**src/rtl/mult_wb.sv**
```systemverilog
// mult_wb - writeback buffer behind the pipelined multiplier.
//
// Captures each finished product with its destination tag. Holds up to DEPTH
// results in arrival order. Drains one result per cycle into the 64-bit
// register-file write port whenever that port is granted. Also answers a
// combinational "result pending" query for the issue logic.
//
// Ports
//   clk        clock, all state updates on posedge
//   rst        asynchronous active-high reset
//   in_valid   multiplier presents a finished product
//   in_prod    product, 2*WIDTH bits
//   in_rd      destination register tag; tag 0 is discarded
//   in_ready   buffer can accept (occupancy below DEPTH)
//   wb_grant   register-file write port is free this cycle
//   rf_wctl    register-file write enable
//   rf_w       register-file write address (0 when empty)
//   rf_wd      register-file write data, zero-extended (0 when empty)
//   q_rd       hazard query register
//   q_pending  some buffered entry targets q_rd (never for q_rd == 0)
//   count      occupancy
//   ovf        sticky overflow, cleared only by rst
module mult_wb #(
   parameter int WIDTH = 32,
   parameter int DEPTH = 4
) (
   input  logic                     clk,
   input  logic                     rst,
   input  logic                     in_valid,
   input  logic [2*WIDTH-1:0]       in_prod,
   input  logic [4:0]               in_rd,
   output logic                     in_ready,
   input  logic                     wb_grant,
   output logic                     rf_wctl,
   output logic [4:0]               rf_w,
   output logic [63:0]              rf_wd,
   input  logic [4:0]               q_rd,
   output logic                     q_pending,
   output logic [$clog2(DEPTH):0]   count,
   output logic                     ovf
);

   localparam int AW = $clog2(DEPTH);
   localparam int CW = AW + 1;
   localparam int PW = 2 * WIDTH;

   logic [4:0]    rd_mem_q   [DEPTH];
   logic [PW-1:0] prod_mem_q [DEPTH];

   logic [AW-1:0] wr_ptr_q, wr_ptr_d;
   logic [AW-1:0] rd_ptr_q, rd_ptr_d;
   logic [CW-1:0] count_q, count_d;
   logic          ovf_q, ovf_d;

   logic          push;
   logic          pop;
   logic          has_head;
   logic [AW-1:0] age;

   assign has_head = (count_q != '0);

   // in_ready comes from registered occupancy only: a pop in the same cycle
   // does not open a slot for a push.
   assign in_ready = (count_q < CW'(DEPTH));
   assign rf_wctl  = has_head & wb_grant;
   assign rf_w     = has_head ? rd_mem_q[rd_ptr_q] : 5'd0;
   assign rf_wd    = has_head ? 64'(prod_mem_q[rd_ptr_q]) : 64'd0;
   assign count    = count_q;
   assign ovf      = ovf_q;

   assign push = in_valid & in_ready & (in_rd != 5'd0);
   assign pop  = rf_wctl;

   always_comb begin
      wr_ptr_d = wr_ptr_q;
      rd_ptr_d = rd_ptr_q;
      count_d  = count_q;
      ovf_d    = ovf_q;
      if (push) begin
         wr_ptr_d = wr_ptr_q + AW'(1);
      end
      if (pop) begin
         rd_ptr_d = rd_ptr_q + AW'(1);
      end
      case ({push, pop})
         2'b10:   count_d = count_q + CW'(1);
         2'b01:   count_d = count_q - CW'(1);
         default: count_d = count_q;
      endcase
      // Refused product with a real destination is lost: flag it.
      if (in_valid & ~in_ready & (in_rd != 5'd0)) begin
         ovf_d = 1'b1;
      end
   end

   // Slot i is live when its distance from the read pointer is below the
   // occupancy; pointers alone cannot tell full from empty.
   always_comb begin
      q_pending = 1'b0;
      age       = '0;
      for (int i = 0; i < DEPTH; i++) begin
         age = AW'(i) - rd_ptr_q;
         if (({1'b0, age} < count_q) && (rd_mem_q[i] == q_rd) && (q_rd != 5'd0)) begin
            q_pending = 1'b1;
         end
      end
   end

   always_ff @(posedge clk or posedge rst) begin
      if (rst) begin
         wr_ptr_q <= '0;
         rd_ptr_q <= '0;
         count_q  <= '0;
         ovf_q    <= 1'b0;
      end else begin
         wr_ptr_q <= wr_ptr_d;
         rd_ptr_q <= rd_ptr_d;
         count_q  <= count_d;
         ovf_q    <= ovf_d;
      end
   end

   // Storage needs no reset: occupancy decides which slots are meaningful.
   always_ff @(posedge clk) begin
      if (push) begin
         rd_mem_q[wr_ptr_q]   <= in_rd;
         prod_mem_q[wr_ptr_q] <= in_prod;
      end
   end

endmodule

```
**config.mk**
```make
export PLATFORM = asap7
export DESIGN_NAME = mult_wb
export DESIGN_NICKNAME = d
export VERILOG_FILES = /design/src/rtl/mult_wb.sv
export SDC_FILE = /design/constraint.sdc
export NUM_CORES = 1
export LEC_CHECK = 0
export ABC_CLOCK_PERIOD_IN_PS = 290
export BUFFER_PORTS_ARGS = -buffer_cell BUFx2_ASAP7_75t_R
export CAP_MARGIN = 20
export CORE_MARGIN = 1
export CORE_UTILIZATION = 64
export CORNER = BC
export DETAILED_ROUTE_END_ITERATION = 8
export PLACE_DENSITY = 0.89
export SLEW_MARGIN = 40
export SYNTH_ARGS = -nofsm -noshare
export SYNTH_HDL_FRONTEND = slang
export SYNTH_SLANG_ARGS = --single-unit
```
**constraint.sdc**
```tcl
# times in ps, capacitances in fF
create_clock -name clk -period 290 [get_ports clk]
set_input_delay 43.5 -clock clk [delete_from_list [all_inputs] [get_ports clk]]
set_output_delay 43.5 -clock clk [all_outputs]
set_load 1 [all_outputs]
```
# After elaboration in Yosys (flattened, before gate mapping)
# Memories as Yosys holds them, arrays and structs flattened.
# Cells that the tools add are included.
# word_totals
register_bits	8
mem_bits_rw	276
input_bits	78
output_inout_bits	76
wordCells	52
n_memories	2
# op_classes
addsub	8
order_cmp	5
eq_ne	6
n_mux	9
bitwise	6
n_reduce_logical	12
# memory_table
name	depth	word_bits	rd	rd_ports_with_merged_regs	wr	line	rtl
prod_mem_q	4	64	1	0	1	48	logic [PW-1:0] prod_mem_q [DEPTH];
rd_mem_q	4	5	5	0	1	47	logic [4:0] rd_mem_q [DEPTH];
# op_table
op	count
$mux 64	1
$eq 5x5->1	4
$lt 2x3->1	4
$reduce_bool 5->1	2
$logic_and 1x1->1	8
$mux 1	6
$pmux 3 s2	1
$and 1x1->1	5
$mux 5	1
$add 2x1->2 const B	2
$sub 1x2->2 const A	2
$sub 2x2->2 const A	2
$add 3x1->3 const B	1
$lt 3x3->1 const B	1
$reduce_bool 3->1	1
$sub 3x1->3 const B	1
$eq 2x1->1 const B	1
$eq 2x2->1 const B	1
$reduce_bool 2->1	1
$not 1->1	1

# Longest topological paths before layout
# Gate-level depths: netlist (run 1).
# logic_depth
ltp_word	8
depth_mapped	8

# Worst setup path before layout (run 1)
# OpenSTA, ideal clock, no wires.
# synth_path
path_type	reg-to-output
from	register count_q[1], in the netlist count[1]
to	output port rf_wd[53]
t_arrival_ps	169.1
t_required_ps	246.5
slack_ps	77.4
path_stages_with_launch	7
n_path_buf	3
cell_sequence	DFFASRHQNx1 BUFx2 AND2x2 NAND2x1 BUFx2 BUFx2 OA21x2
# synth_between
elab_chain_len	2
# synth_lines
element	line	rtl
start, declared	52	logic [CW-1:0] count_q, count_d;
start signal, assigned	118	count_q <= count_d;
$reduce_bool 3->1	60	assign has_head = (count_q != '0);
$mux 64	67	assign rf_wd = has_head ? 64'(prod_mem_q[rd_ptr_q]) : 64'd0;
end, declared	36	output logic [63:0] rf_wd,
# No other way between the ends.

# Final worst setup path (run 1)
# layout_path
from	register rd_ptr_q[1]
to	output port q_pending
# layout_between
elab_chain_len	8
word_cells_on_any_way	20
# layout_lines
element	line	rtl
start, declared	51	logic [AW-1:0] rd_ptr_q, rd_ptr_d;
start signal, assigned	117	rd_ptr_q <= rd_ptr_d;
$sub 1x2->2	102	age = AW'(i) - rd_ptr_q;
$lt 2x3->1	103	if (({1'b0, age} < count_q) && (rd_mem_q[i] == q_rd) && (q_rd != 5'd0)) begin
$logic_and 1x1->1 (2 in a row)	103	
$mux 1 (3 in a row)	103	
$mux 1 *	103	
end, declared	38	output logic q_pending,
# Mark *: on every way between the ends. The rest lies on a longest branch, timed or not.

==> results of run 1 <==
==> timing repair <==
item                                    4_1_cts  5_1_grt
endpoints found under the hold margin       285        5
cloned                                        0       13
resized for setup                            10       58
hold buffers                                 72        4
pin swaps                                     0        7
setup buffers                                 1        9
endpoints found under the setup margin       64       69
==> registers in the layout, indices dropped and copies added, names as in the netlist <==
signal,count
prod_mem_q,256
rd_mem_q,20
count,3
rd_ptr_q,2
wr_ptr_q,2
ovf,1
==> per-stage QoR <==
stage	total power (uW)	TNS, ps
after CTS	9290	0
after detailed placement	8020	0
after global routing	9880	-17.9
after floorplan	7320	0
final	9590	-2.38
after global placement	7960	0
==> worst paths after layout <==
kind	from	endpoint	slack, ps	depth (start not counted)
setup reg to reg	count[2]	prod_mem_q[1][3]	57	5
min in group asynchronous	rst	ovf	11	4
hold / removal	in_prod[1]	prod_mem_q[3][1]	3	3
max in group asynchronous	rst	wr_ptr_q[0]	265	4
setup / recovery	rd_ptr_q[1]	q_pending	-2	7
hold reg to reg	ovf	ovf	39	1
==> cell usage after synthesis <==
cell type	number	area share (%)
TIEHIx1	1	0.022
MAJx2	2	0.13
OA211x2	138	8.1
AO21x2	124	6.4
AO221x1	1	0.073
OA21x2	71	3.6
OR5x1	6	0.35
NAND2x1	141	6.2
AND3x4	1	0.10
AND3x2	3	0.15
BUFx3	21	0.93
AO21x1	160	7.0
BUFx12f	26	3.4
OR3x1	2	0.088
AOI21x1	1	0.059
OAI21x1	4	0.23
DFFHQNx1	276	41
DFFASRHQNx1	8	1.5
AO22x1	1	0.066
INVx1	147	3.2
OR2x2	1	0.044
BUFx2	58	2.1
BUFx6f	12	0.88
XNOR2x2	25	2.0
AND3x1	3	0.13
NOR2x1	279	12
AND2x2	4	0.18
==> layer usage <==
metal	global-route usage [%]	vias to the layer above	routed length, um
M6	0	0	0
M2	26.6	7165	1400
M4	2.86	133	458
M1	-	5416	-
M7	0	-	0
M3	23.0	875	1880
M5	2.70	0	119
==> power by group <==
group	internal, uW	switching, uW	total (uW)	leakage [uW]
sequential	2950	684	3630	0.0431
clock	718	532	1250	0.00716
combinational	2840	1870	4700	0.0863
==> area by class of cell <==
type,instances,area share (%)
timing repair buffer,298,11.6
sequential,284,37.3
tap,128,1.66
inverter,147,2.88
multi-input combinational,967,42.6
clock buffer,59,3.79
clock inverter,2,0.0650
tie,8,0.156
==> worst min-delay path, cell delays in order <==
cell,delay (ps)
BUFx2,10
BUFx2,15
AO21x1,16
==> cells by family after synthesis <==
| family | share of synthesized area (%) |
|---|---|
| xor gates and xnor gates | 2.02 |
| buffers and inverters | 10.6 |
| other | 0.0220 |
| and+or+nand+nor | 19.6 |
| adders and majority gates | 0.132 |
| AOI/OAI and AO/OA | 25.6 |
| DFF | 42.1 |
==> impl_metrics.csv, run 1 <==
group,metric,value,unit
setup_path,cp_slowest_cell,"DFFASRHQNx1",
setup_path,worstSetupEndpointType,"primary output",
run,drv_cap,0,
cts,tritoncts,"built",
cells_and_area,multi_input_area,95.4,sq um
cells_and_area,fillCellCount,1347,
yosys,syn_area,199,sq um
routing,vias_per_cell,7.18,
routing,ant_nets,0,
sta,hold_viol_final,0,
setup_path,crit_required,247,ps
sta,setup-violations-final,1,
power_and_ir_drop,p_leak,0.137,uW
sta,slew_viol_final,0,
cts,cts-root-buf,"BUFx4",
routing,vias,13600,
cells_and_area,finalInstanceArea,224,sq um
global_route,grt_max_degree,75,
floorplan,rows,64,
placed_design,post-place-cells,1733,
cells_and_area,final_common_cell,"NOR2x1",
global_route,grt.total_usage,11.3,%
sta,timing.fmax,3420,MHz
yosys,yosys_warnings,1,
sta,worst_slew_pin_slew,82.4,ps
yosys,synth_cell_types,27,
routing,wl_per_cell,2.04,um
sta,hold_ws,2.51,ps
setup_path,crit_path_max_incr_delay,49,ps
cells_and_area,regArea,83.5,sq um
cts,insertion_delay,69,ps
placed_design,post_dp_cell_area,205,sq um
setup_path,critical-path-top-delay-family,"compound AO/OA/AOI/OAI gates",
cells_and_area,post-route-util,73.9,%
yosys,synth-seq-area-share,42.1,%
setup_path,worstPathMaxFanout,37,
routing,drc,0,
cells_and_area,synthToLayoutAreaGrowth,12.9,%
setup_path,cp.arrival,249,ps
floorplan,die_h,19.6,um
sta,clock-skew-final,3.99,ps
status,violations,"negative setup slack",
global_route,grt_overflow,0,
global_route,grt_pass1_wl,5.87,mm
placed_design,gp_congestion,0.533,
placed_design,pre_cts_ws,22.7,ps
setup_path,cp-start-kind,"flip-flop",
sta,fin_crit,292,ps
placed_design,hpwl,2.41,mm
setup_path,path_class,"flip-flop to primary output",
cts,cts.sinks,284,
sta,grt_setup_unrepaired,"yes",
floorplan,start_util,65.5,%
sta,relSlewSlack,74.3,%
cts,cts_buffer_depth,3,
status,run_status,"finished with violations",
routing,postRouteWirelength,3.86,mm
cts,h-tree-depth,2,
yosys,synth-seq-cells,284,
worst_hold_path,holdCritPathClass,"input port to flip-flop",
yosys,syn-mean-instance-area,0.131,sq um
global_route,grt_pass1_vias,12500,
routing,first_pass_iters,6,
floorplan,num_io_pins,154,
cells_and_area,fin_nets,1818,
power_and_ir_drop,powerDensity,42800,nW/um^2
setup_path,path_buf_inv,2,
setup_path,worstPathCellList,"BUFx12 -> NOR2x1 -> AO221x1 -> AO21x1 -> OAI21x1 -> OA21x2 -> BUFx3",
sta,setup_ws,-2.38,ps
power_and_ir_drop,ir_drop,9440,uV
cells_and_area,diodes,0,
routing,drt-initial-drc-count,323,
floorplan,die_w,19.6,um
floorplan,die-area,385,sq um
cts,path_clk_slew,14,ps
cells_and_area,fin_cells,1893,
cts,cts_buffers,34,
placed_design,port_buffers,153,
cells_and_area,final_cell_mix,"279 x NOR2x1, 276 x DFFHQNx1, 240 x BUFx2",
yosys,syn_inst,1516,
sta,finalCritPeriodShare,101,%
cells_and_area,drive_gt1_share,42.4,%
floorplan,core_area,303,sq um
Power figures use the tool's default switching activity.
==> inputs of run 2 (changes only) <==
--- a/config.mk
+++ b/config.mk
@@ -9,10 +9,12 @@
 export BUFFER_PORTS_ARGS = -buffer_cell BUFx2_ASAP7_75t_R
 export CAP_MARGIN = 20
 export CORE_MARGIN = 1
-export CORE_UTILIZATION = 64
+export CORE_UTILIZATION = 49
 export CORNER = BC
 export DETAILED_ROUTE_END_ITERATION = 8
-export PLACE_DENSITY = 0.89
+export MAX_ROUTING_LAYER = M5
+export PLACE_DENSITY = 0.72
+export SKIP_CTS_REPAIR_TIMING = 1
 export SLEW_MARGIN = 40
 export SYNTH_ARGS = -nofsm -noshare
 export SYNTH_HDL_FRONTEND = slang
==> run 2 against run 1 <==
The run still ends with negative setup slack unresolved. Global-route usage rose by 0.66 points. Cell count is 4.4% higher. Hold slack gained 6.7 ps. Clock-buffer cell count up 2. Sequential share of layout area fell by 0.78 points. Fmax is 4.4% lower. Register-to-register slack better by 15 ps. Worst setup slack got worse by 13 ps.
==> impl_metrics.csv, run 2 (synthesis results as in run 1) <==
group,metric,value,unit
cells_and_area,top_register,"prod_mem_q",
cts,insertion_delay,71,ps
placed_design,pre_cts_ws,23.8,ps
global_route,grt_overflow,0,
routing,drt-initial-drc-count,262,
routing,drc,0,
sta,fin_crit,306,ps
setup_path,worstSetupEndpointType,"primary output",
floorplan,die_h,22.1,um
cts,cts_buffers,36,
worst_hold_path,holdCritPathClass,"input port to flip-flop",
floorplan,core_area,401,sq um
routing,postRouteWirelength,3.90,mm
sta,hold_ws,9.21,ps
global_route,grt_pass1_wl,5.90,mm
power_and_ir_drop,power,9520,uW
setup_path,cp.arrival,262,ps
cells_and_area,synthToLayoutAreaGrowth,15.3,%
routing,ant_nets,0,
sta,slew_viol_final,0,
sta,setup_ws,-15.8,ps
setup_path,path_class,"flip-flop to primary output",
setup_path,r2r_setup_slack,72,ps
cells_and_area,largest_reg_flops,256,
sta,finalSetupTns,-302,ps
cts,tritoncts,"built",
floorplan,die_w,22.1,um
cells_and_area,final_common_cell,"BUFx2",
floorplan,start_util,49.5,%
status,run_status,"finished with violations",
sta,hold_viol_final,0,
floorplan,rows,74,
sta,timing.fmax,3270,MHz
routing,vias_per_cell,6.78,
power_and_ir_drop,powerDensity,41600,nW/um^2
placed_design,gp_congestion,0.582,
setup_path,worstPathMaxFanout,31,
power_and_ir_drop,p_leak,0.139,uW
floorplan,die-area,490,sq um
global_route,grt_pass1_vias,11900,
cts,cts-root-buf,"BUFx4",
sta,finalCritPeriodShare,105,%
floorplan,num_io_pins,154,
sta,relSlewSlack,72.6,%
run,drv_cap,0,
cts,cts_buffer_depth,3,
cells_and_area,fin_nets,1884,
global_route,grt.total_usage,12.0,%
cells_and_area,drive_gt1_share,44.2,%
routing,first_pass_iters,4,
cells_and_area,final_cell_mix,"309 x BUFx2, 278 x NOR2x1, 276 x DFFHQNx1",
status,violations,"negative setup slack",
cells_and_area,post-route-util,57.1,%
sta,setup-violations-final,39,
power_and_ir_drop,ir_drop,9720,uV
global_route,grt_max_degree,75,
setup_path,cp-start-kind,"flip-flop",
cts,path_clk_slew,11,ps
sta,clock-skew-final,5.14,ps
setup_path,crit_required,247,ps
placed_design,port_buffers,153,
routing,wl_per_cell,1.97,um
cts,cts.sinks,284,
routing,vias,13400,
sta,worst_slew_pin_slew,87.7,ps
cts,h-tree-depth,2,
cells_and_area,diodes,0,
placed_design,hpwl,2.43,mm
sta,grt_setup_unrepaired,"yes",
==> run 2: worst max-delay path: stages (launching register included) <==
cell and delay, ps:
DFFASRHQNx1 48, BUFx6f 22, BUFx16f 20, NAND2x2 21, OA211x2 22, OA21x2 16, BUFx3 12
==> run 2: final cells by class <==
class	instances	area, sq um
fill	2065	172
multi-input combinational	967	95.2
sequential	284	83.5
timing repair buffer	362	30.3
clock buffer	61	8.89
inverter	147	6.43
tap	148	4.32
tie	8	0.350
==> run 2: through the flow <==
step | cell area (sq um) | cells
after floorplan | 199 | 1523
after global placement | 205 | 1754
after detailed placement | 205 | 1754
after CTS | 214 | 1815
after global routing | 229 | 1977
final | 229 | 1977
==> run 2: worst paths after layout <==
path                             start           endpoint  cells past startpoint
max                        rd_ptr_q[0]           rf_wd[9]                      6
min                           in_valid                ovf                      4
max reg2reg                   count[2]  prod_mem_q[2][12]                      5
min reg2reg                        ovf                ovf                      1
max in group asynchronous          rst           count[1]                      4
min in group asynchronous          rst                ovf                      4
==> run 2: metal layers <==
metal	vias up	share of wire (%)	wire, um	global-route usage [%]
M7	-	0	0	-
M6	0	0	0	-
M5	0	3.6	139	2.88
M4	151	7.6	295	2.23
M3	574	46	1810	17.4
M2	7134	42	1660	22.6
M1	5546	-	-	-
==> run 2: power breakdown <==
group / leakage [uW] / total (uW) / switching [uW] / internal [uW]
combinational: 0.0884 / 4620 / 1820 / 2800
sequential: 0.0431 / 3610 / 664 / 2950
clock: 0.00743 / 1280 / 534 / 750
